File: src/rtl/ln_ctrl.sv
// ln_ctrl: sequences one log-normalisation pass. It clears the ln datapath,
// waits for the exponent sum, feeds it to the ln datapath and waits for the
// result. It then offers len elements to the subtractor and ends with a
// one-cycle done pulse. Every output comes straight from a register.
module ln_ctrl #(
  parameter int CLR_CYC    = 2,
  parameter int LN_TIMEOUT = 64
) (
  input  logic        clock_i,
  input  logic        reset_i,
  input  logic        start_i,
  input  logic [7:0]  len_i,
  output logic        busy_o,
  output logic        done_o,
  output logic        err_o,
  input  logic [31:0] sum_data_i,
  input  logic        sum_valid_i,
  output logic        ln_clr_n_o,
  output logic [31:0] ln_data_o,
  output logic        ln_data_valid_o,
  input  logic [31:0] ln_result_i,
  input  logic        ln_result_valid_i,
  output logic [31:0] sub_ln_o,
  output logic        sub_en_o,
  output logic [7:0]  sub_idx_o,
  input  logic        sub_ready_i
);

  typedef enum logic [2:0] {
    S_IDLE,
    S_CLR,
    S_WAIT_SUM,
    S_LN,
    S_SUB,
    S_DONE
  } state_e;

  localparam int CLR_W   = (CLR_CYC > 1) ? $clog2(CLR_CYC) : 1;
  localparam int LNCNT_W = $clog2(LN_TIMEOUT + 1);

  state_e             state_q, state_d;
  logic [CLR_W-1:0]   clrCnt_q, clrCnt_d;
  logic [LNCNT_W-1:0] lnCnt_q, lnCnt_d;
  logic [7:0]         len_q, len_d;
  logic               err_q, err_d;
  logic               done_q, done_d;
  logic               busy_q, busy_d;
  logic               clrN_q, clrN_d;
  logic [31:0]        lnData_q, lnData_d;
  logic               lnValid_q, lnValid_d;
  logic [31:0]        subLn_q, subLn_d;
  logic               subEn_q, subEn_d;
  logic [7:0]         subIdx_q, subIdx_d;
  logic               zeroLenDone;
  logic [LNCNT_W-1:0] lnCntInc;

  // The LN wait counter "reaches" LN_TIMEOUT on the edge where it would
  // become LN_TIMEOUT. err_o therefore rises exactly LN_TIMEOUT cycles after
  // LN is entered. A result seen on that same edge still wins.
  assign lnCntInc = lnCnt_q + LNCNT_W'(1);

  // Next-state logic. The output registers are loaded from a decode of the
  // next state, so the outputs always match the state they belong to.
  always_comb begin
    state_d     = state_q;
    clrCnt_d    = clrCnt_q;
    lnCnt_d     = lnCnt_q;
    len_d       = len_q;
    err_d       = err_q;
    lnData_d    = lnData_q;
    subLn_d     = subLn_q;
    subIdx_d    = subIdx_q;
    zeroLenDone = 1'b0;

    case (state_q)
      S_IDLE: begin
        if (start_i) begin
          if (len_i != 8'd0) begin
            len_d    = len_i;
            err_d    = 1'b0;
            clrCnt_d = '0;
            state_d  = S_CLR;
          end else begin
            err_d       = 1'b1;
            zeroLenDone = 1'b1;
          end
        end
      end
      S_CLR: begin
        if (clrCnt_q == CLR_W'(CLR_CYC - 1)) begin
          state_d = S_WAIT_SUM;
        end else begin
          clrCnt_d = clrCnt_q + CLR_W'(1);
        end
      end
      S_WAIT_SUM: begin
        if (sum_valid_i) begin
          if (sum_data_i != 32'd0) begin
            lnData_d = sum_data_i;
            lnCnt_d  = '0;
            state_d  = S_LN;
          end else begin
            err_d   = 1'b1;
            state_d = S_DONE;
          end
        end
      end
      S_LN: begin
        if (ln_result_valid_i) begin
          subLn_d  = ln_result_i;
          subIdx_d = 8'd0;
          state_d  = S_SUB;
        end else if (lnCntInc == LNCNT_W'(LN_TIMEOUT)) begin
          err_d   = 1'b1;
          state_d = S_DONE;
        end else begin
          lnCnt_d = lnCntInc;
        end
      end
      S_SUB: begin
        if (subEn_q && sub_ready_i) begin
          if (subIdx_q == len_q - 8'd1) begin
            state_d = S_DONE;
          end else begin
            subIdx_d = subIdx_q + 8'd1;
          end
        end
      end
      S_DONE: begin
        state_d = S_IDLE;
      end
      default: begin
        state_d = S_IDLE;
      end
    endcase

    busy_d    = (state_d != S_IDLE);
    clrN_d    = !((state_d == S_IDLE) || (state_d == S_CLR));
    lnValid_d = (state_d == S_LN);
    subEn_d   = (state_d == S_SUB);
    done_d    = (state_d == S_DONE) || zeroLenDone;
  end

  // State and output registers; reset aborts any pass without a done pulse.
  always_ff @(posedge clock_i or posedge reset_i) begin
    if (reset_i) begin
      state_q   <= S_IDLE;
      clrCnt_q  <= '0;
      lnCnt_q   <= '0;
      len_q     <= 8'd0;
      err_q     <= 1'b0;
      done_q    <= 1'b0;
      busy_q    <= 1'b0;
      clrN_q    <= 1'b0;
      lnData_q  <= 32'd0;
      lnValid_q <= 1'b0;
      subLn_q   <= 32'd0;
      subEn_q   <= 1'b0;
      subIdx_q  <= 8'd0;
    end else begin
      state_q   <= state_d;
      clrCnt_q  <= clrCnt_d;
      lnCnt_q   <= lnCnt_d;
      len_q     <= len_d;
      err_q     <= err_d;
      done_q    <= done_d;
      busy_q    <= busy_d;
      clrN_q    <= clrN_d;
      lnData_q  <= lnData_d;
      lnValid_q <= lnValid_d;
      subLn_q   <= subLn_d;
      subEn_q   <= subEn_d;
      subIdx_q  <= subIdx_d;
    end
  end

  assign busy_o          = busy_q;
  assign done_o          = done_q;
  assign err_o           = err_q;
  assign ln_clr_n_o      = clrN_q;
  assign ln_data_o       = lnData_q;
  assign ln_data_valid_o = lnValid_q;
  assign sub_ln_o        = subLn_q;
  assign sub_en_o        = subEn_q;
  assign sub_idx_o       = subIdx_q;

endmodule
File: config.mk
export PLATFORM = asap7
export DESIGN_NAME = ln_ctrl
export DESIGN_NICKNAME = d
export VERILOG_FILES = /design/src/rtl/ln_ctrl.sv
export SDC_FILE = /design/constraint.sdc
export NUM_CORES = 1
export LEC_CHECK = 0
export BUFFER_PORTS_ARGS = -buffer_cell BUFx2_ASAP7_75t_R
export CORE_ASPECT_RATIO = 0.6
export CORE_UTILIZATION = 45
export CORNER = BC
export DETAILED_ROUTE_END_ITERATION = 8
export GPL_TIMING_DRIVEN = 0
export PLACE_DENSITY = 0.71
export SLEW_MARGIN = 20
export SYNTH_ARGS = -nofsm -noshare
export SYNTH_HDL_FRONTEND = slang
export SYNTH_SLANG_ARGS = --single-unit
File: constraint.sdc
# times in ps, capacitances in fF
create_clock -name clock_i -period 575 [get_ports clock_i]
set_input_delay 57.5 -clock clock_i [delete_from_list [all_inputs] [get_ports clock_i]]
set_output_delay 57.5 -clock clock_i [all_outputs]
set_load 5 [all_outputs]
==> results.json, run 1 <==
{
  "outcome": "complete, no violations",
  "ys_types": 37,
  "dp_hpwl_mm": 1.24,
  "period_share_pct": 43.9,
  "critPathMaxFanout": 10,
  "die_w_um": 18.3,
  "setup_tns_ps": 0,
  "finalSetupViolCount": 0,
  "required_ps": 611,
  "drtIter0Drc": 98,
  "clock_path_buffers": 2,
  "path_cells": "AND4x2 -> XNOR2x2 -> OA211x2 -> NAND2x1 -> OA31x2 -> BUFx6f -> AND2x4 -> AO21x2",
  "reg2reg_from": "len_q[1]",
  "slowest_delay_ps": 60,
  "port_buffers": 154,
  "area_growth_pct": 27.7,
  "ff2ff_path_depth": 8,
  "diodes": 0,
  "drv_cap": 0,
  "relSlewSlack_pct": 75.7,
  "routabilityCongestion": 0.562,
  "peakVddDrop_mv": 5.68,
  "hold_viol": 0,
  "async_flop_share_pct": 100,
  "rsz0062_at_grt": "false",
  "finalNetCount": 840,
  "syn_avg_cell_area_um2": 0.144,
  "crit_path_start_kind": "flip-flop",
  "drtAntennaViolNets": 0,
  "vias_per_cell": 6.61,
  "grt_overflow": 0,
  "die-area_um2": 216,
  "drtPass1Iterations": 4,
  "cts_max_level": 3,
  "drive_above_1_share_pct": 40.9,
  "yosysSeqAreaShare_pct": 51.3,
  "fin_skew_ps": 3.48,
  "tightestPinTransition_ps": 77.8,
  "wl_per_cell_um": 1.89,
  "core_um2": 154,
  "synth_area_um2": 71.7,
  "p_leak_nw": 43.4,
  "r2r_end": "sub_idx_o[5]",
  "cts-hold-fix-buffers": 0,
  "pwr_density_cell_nw_per_um2": 16000,
  "min_path_type": "input pin to async pin",
  "num_rows": 35,
  "synthCells": 499,
  "grt_max_degree": 49,
  "m2_length_um": 653,
  "root_buffer": "BUFx4",
  "ios": 156,
  "initial_core_util_pct": 46.7,
  "cts_tree": "built",
  "worstPathArrival_ps": 288,
  "reg2reg_slack_ps": 323,
  "clk_latency_ps": 49,
  "clock_sinks": 97,
  "cts_inserted_buffers": 9,
  "cts_setup_buffers": 0,
  "clk_pin_slew_ps": 23,
  "drv_slew": 0,
  "die-height_um": 11.8,
  "crit_slowest_cell": "DFFASRHQNx1",
  "fill_cells": 850,
  "m4_length_um": 206,
  "fmax_mhz": 3960,
  "ys_warn_count": 1,
  "grt_usage_pct": 8.93,
  "crit_type": "flip-flop to flip-flop",
  "wl_m3_um": 636,
  "holdWs_ps": 4.34,
  "period_needed_ps": 252,
  "grt_pass1_vias": 5154,
  "ys.flop_type": "DFFASRHQNx1",
  "drcViolationCount": 0,
  "synth-seq-cells": 97,
  "cts_resized": 0,
  "grt_pass1_wl_mm": 2.50,
  "routed_wl_mm": 1.58,
  "end_kind": "flip-flop",
  "vias": 5533
}
==> layer usage <==
layer | GRT usage [%] | vias to the layer above | part of all wire [%]
M7 | 0 | - | 0
M6 | 0 | 0 | 0
M5 | 2.99 | 0 | 5.4
M4 | 3.23 | 86 | 13
M3 | 14.6 | 413 | 40
M2 | 23.6 | 2961 | 41
M1 | - | 2073 | -
==> synthesized netlist by cell type, types with 2 or more instances <==
master / n / area, um^2
AND4x1: 4 / 0.408
OR5x1: 6 / 0.700
BUFx3: 4 / 0.350
AO21x1: 78 / 6.82
OR4x1: 8 / 0.816
AND3x1: 9 / 0.787
BUFx6f: 3 / 0.437
OR3x1: 9 / 0.787
BUFx2: 23 / 1.68
NOR2x1: 8 / 0.700
OA21x2: 73 / 7.45
AND2x2: 7 / 0.612
NOR3x1: 2 / 0.321
NAND2x1: 18 / 1.57
INVx1: 91 / 3.98
OR2x2: 2 / 0.175
DFFASRHQNx1: 97 / 36.8
OA211x2: 3 / 0.350
AO21x2: 9 / 0.919
NAND3x1: 3 / 0.481
AO32x1: 2 / 0.233
XOR2x2: 5 / 0.802
OAI21x1: 6 / 0.700
AOI21x1: 11 / 1.28
XNOR2x2: 4 / 0.642
BUFx4f: 3 / 0.350
==> cells in the final DEF, fill, tap and decap left out, types with 3 or more instances in the layout <==
| cell type | instances |
|---|---|
| OAI21x1 | 6 |
| INVx1 | 90 |
| AO21x2 | 9 |
| OR5x1 | 6 |
| BUFx2 | 179 |
| OA21x2 | 73 |
| XOR2x2 | 5 |
| AND4x1 | 4 |
| AOI21x1 | 11 |
| OR3x1 | 9 |
| BUFx4f | 3 |
| TIEHIx1 | 97 |
| XNOR2x2 | 4 |
| NAND3x1 | 3 |
| NOR2x1 | 8 |
| OR4x1 | 8 |
| NAND2x1 | 18 |
| AO21x1 | 78 |
| OA211x2 | 3 |
| DFFASRHQNx1 | 97 |
| BUFx6f | 3 |
| BUFx3 | 4 |
| AND3x1 | 9 |
| AND2x2 | 7 |
| BUFx4 | 9 |
==> per-stage QoR <==
stage	util, %	cells	setup WS [ps]	total power, W	cell area [um^2]
floorplan	-	595	335	0.00116	75.9
global placement	58.1	819	274	0.00133	89.2
detailed placement	58.5	821	305	0.00133	89.9
CTS	59.6	837	324	0.00147	91.6
global route	59.6	837	318	0.00151	91.6
finish	59.6	837	323	0.00146	91.6
==> worst max-delay path by stage <==
stage	start	endpoint	slack, ps	cells past startpoint
final	len_q[1]	sub_idx_o[5]	323	8
after global routing	len_q[1]	sub_idx_o[5]	318	8
after CTS	len_q[1]	sub_idx_o[7]	324	8
after detailed placement	sum_data_i[7]	ln_data_o[24]	305	9
after global placement	reset_i	sub_idx_o[1]	274	2
after floorplan	sum_data_i[7]	ln_data_o[10]	335	8
==> area by class of cell <==
| cell class | count | area (um^2) | share of cell area, % |
|---|---|---|---|
| buffer | 33 | 2.81 | 3.07 |
| clock buffer | 11 | 1.06 | 1.16 |
| clock inverter | 5 | 0.700 | 0.764 |
| inverter | 92 | 4.07 | 4.44 |
| multi-input combinational | 276 | 28.1 | 30.6 |
| sequential | 97 | 36.8 | 40.1 |
| tap | 70 | 2.04 | 2.23 |
| tie | 97 | 4.24 | 4.63 |
| timing repair buffer | 156 | 11.9 | 13.0 |
==> flip-flops by register name (all words and copies together), names as in the netlist <==
| register | flops |
|---|---|
| busy_o | 1 |
| sub_idx_o | 8 |
| err_o | 1 |
| clrCnt_q | 1 |
| ln_data_valid_o | 1 |
| done_o | 1 |
| ln_data_o | 32 |
| state_q | 3 |
| lnCnt_q | 7 |
| len_q | 8 |
| sub_en_o | 1 |
| sub_ln_o | 32 |
| ln_clr_n_o | 1 |
==> logic make-up after synthesis <==
| kind of cell | Yosys count | share of synthesized area (%) |
|---|---|---|
| compound gates | 186 | 25.7 |
| other cells | 1 | 0.0610 |
| buf+inv | 125 | 9.55 |
| flops | 97 | 51.3 |
| xor+xnor | 10 | 2.26 |
| simple gates | 80 | 11.2 |
==> power breakdown <==
part | total [W] | internal, W | switching [W]
registers | 0.000480 | 0.000426 | 0.0000547
clock network | 0.000139 | 0.0000488 | 0.0000903
logic | 0.000845 | 0.000393 | 0.000452
total | 0.00146 | 0.000867 | 0.000597
==> worst max-delay path: cells and delay by family, from the launching register on <==
kind | cells | cell delay, ps
xor+xnor | 1 | 25
flops | 1 | 60
buf+inv | 1 | 16
simple gates | 3 | 68
compound gates | 3 | 65
(Power assumes the default switching activity.)
==> inputs of run 2 (changes only) <==
clock period = 250 ps   (was 575 ps; I/O delays follow)
==> run 2 against run 1 <==
  * Combinational power increased by 140%
  * Final cell count increased by 18%
  * Register-to-register slack got worse by 320 ps
  * First-iteration DRC count decreased by 6.1%
  * Maximum frequency increased by 2.1%
  * Clock-buffer cell count unchanged
  * Sequential share of layout area decreased by 4.2 points
  * Highest routed layer unchanged
  * Clock power increased by 130%
==> results.json, run 2 (synthesis gave the netlist of run 1 again) <==
{
  "peakVddDrop_mv": 14.2,
  "rsz0062_at_grt": "false",
  "pwr_density_cell_nw_per_um2": 33600,
  "drv_slew": 0,
  "worstPathArrival_ps": 283,
  "fin_skew_ps": 4.38,
  "intPower_w": 0.00204,
  "min_path_type": "input pin to flip-flop",
  "p_sw_w": 0.00140,
  "die_w_um": 18.3,
  "port_buffers": 154,
  "relSlewSlack_pct": 70.7,
  "wl_per_cell_um": 1.79,
  "core_um2": 154,
  "grt_max_degree": 49,
  "p_leak_nw": 50.1,
  "mostFrequentLayoutCell": "BUFx2",
  "finalNetCount": 987,
  "finalSetupViolCount": 0,
  "clk_latency_ps": 50,
  "clock_path_buffers": 2,
  "period_needed_ps": 247,
  "crit_path_start_kind": "flip-flop",
  "wl_m3_um": 771,
  "routabilityCongestion": 0.562,
  "cts_tree": "built",
  "p_seq_share_pct": 32.1,
  "initial_core_util_pct": 46.7,
  "grt_usage_pct": 9.87,
  "p_comb_share_pct": 58.6,
  "routed_wl_mm": 1.76,
  "m2_length_um": 686,
  "drv_cap": 0,
  "vias_per_cell": 6.37,
  "dp_hpwl_mm": 1.24,
  "fill_cells": 810,
  "path_cells": "BUFx6f -> AND4x2 -> XNOR2x2 -> OA211x2 -> NAND2x2 -> OA31x2 -> BUFx6f -> AND2x4 -> AO21x2",
  "period_share_pct": 98.9,
  "drcViolationCount": 0,
  "die-height_um": 11.8,
  "slowest_delay_ps": 45,
  "sw_frac_of_total_pct": 40.7,
  "drtAntennaViolNets": 0,
  "drtPass1Iterations": 4,
  "required_ps": 286,
  "area_growth_pct": 42.9,
  "final_cell_mix": "322 x BUFx2, 97 x DFFASRHQNx1, 97 x TIEHIx1",
  "root_buffer": "BUFx4",
  "tightestPinTransition_ps": 93.7,
  "cts_max_level": 3,
  "cp_common_cell": "BUFx6f",
  "drive_above_1_share_pct": 50.5,
  "end_kind": "flip-flop",
  "total_power_w": 0.00344,
  "num_rows": 35,
  "crit_slowest_cell": "DFFASRHQNx1",
  "reg2reg_slack_ps": 3,
  "grt_pass1_vias": 5917,
  "clk_pin_slew_ps": 22,
  "m4_length_um": 204,
  "crit_type": "flip-flop to flip-flop",
  "post-route-util_pct": 66.7,
  "cts_inserted_buffers": 9,
  "fmax_mhz": 4040,
  "grt_overflow": 0,
  "die-area_um2": 216,
  "diodes": 0,
  "clock_sinks": 97,
  "hold_viol": 0,
  "clockPowerShare_pct": 9.3,
  "ios": 156,
  "outcome": "complete, no violations",
  "vias": 6264,
  "grt_pass1_wl_mm": 2.80,
  "critPathMaxFanout": 10,
  "drtIter0Drc": 92
}
-- run 2: cell types whose count changed in the layout (fill, tap and decap cells not counted), sizes merged --
cell / before / now
BUF: 200 / 347
-- run 2: worst max-delay path: cells and delay by family, from the launching register on --
family / cells / cell delay [ps]
compound gates: 3 / 66
buf+inv: 2 / 32
simple gates: 3 / 60
flops: 1 / 45
xor+xnor: 1 / 25
-- run 2: area by class of cell --
| type | instances | area (um^2) | area share (%) |
|---|---|---|---|
| repair buffers | 303 | 22.6 | 22.1 |
| well taps | 70 | 2.04 | 1.99 |
| plain buffers | 33 | 2.81 | 2.75 |
| inverters | 92 | 4.07 | 3.97 |
| tie cells | 97 | 4.24 | 4.14 |
| flip-flops and latches | 97 | 36.8 | 35.9 |
| multi-input cells | 276 | 28.1 | 27.4 |
| clock inverters | 5 | 0.700 | 0.683 |
| clock buffers | 11 | 1.06 | 1.04 |
-- run 2: what timing repair did --
action,4_1_cts,5_1_grt
endpoints found under the setup margin,4,8
hold endpoints to repair,121,9
setup buffers,2,2
hold buffers,134,9
resized for setup,0,1
-- run 2: through the flow --
| stage | TNS, ps | setup slack [ps] | area [um^2] | cells | hold slack (ps) |
|---|---|---|---|---|---|
| 5_1_grt | 0 | 0.437 | 102 | 984 | 0.209 |
| 2_1_floorplan | 0 | 13.7 | 75.9 | 595 | 29.9 |
| 6_report | 0 | 2.66 | 102 | 984 | 2.38 |
| 3_3_place_gp | -1032 | -18.3 | 89.2 | 819 | 40.5 |
| 3_5_place_dp | 0 | 2.82 | 89.9 | 821 | 30.1 |
| 4_1_cts | 0 | 1.76 | 102 | 973 | 0.00620 |
-- run 2: routing by layer --
layer	global-route usage (%)	share of wire [%]	vias to the layer above
M1	-	-	2366
M2	24.6	39	3342
M3	18.1	44	464
M4	2.72	12	92
M5	3.20	5.4	0
M6	0	0	0
M7	0	0	-
-- run 2: path summary, 6_finish.rpt --
check | from | end | cells after the start
setup / recovery | len_q[0] | sub_idx_o[6] | 9
hold / removal | sum_data_i[31] | ln_data_o[31] | 3
setup reg to reg | len_q[0] | sub_idx_o[6] | 9
hold reg to reg | lnCnt_q[6] | lnCnt_q[6] | 1
max in group asynchronous | reset_i | ln_data_o[18] | 5
min in group asynchronous | reset_i | ln_data_o[13] | 5
-- run 2: power by group through the flow --
stage | Sequential (W) | Clock (W) | Combinational [W]
after global routing | 0.00112 | 0.000341 | 0.00209
after floorplan | 0.00112 | 0 | 0.00155
after detailed placement | 0.00113 | 0 | 0.00194
final | 0.00110 | 0.000321 | 0.00202
after CTS | 0.00110 | 0.000326 | 0.00201
after global placement | 0.00113 | 0 | 0.00192
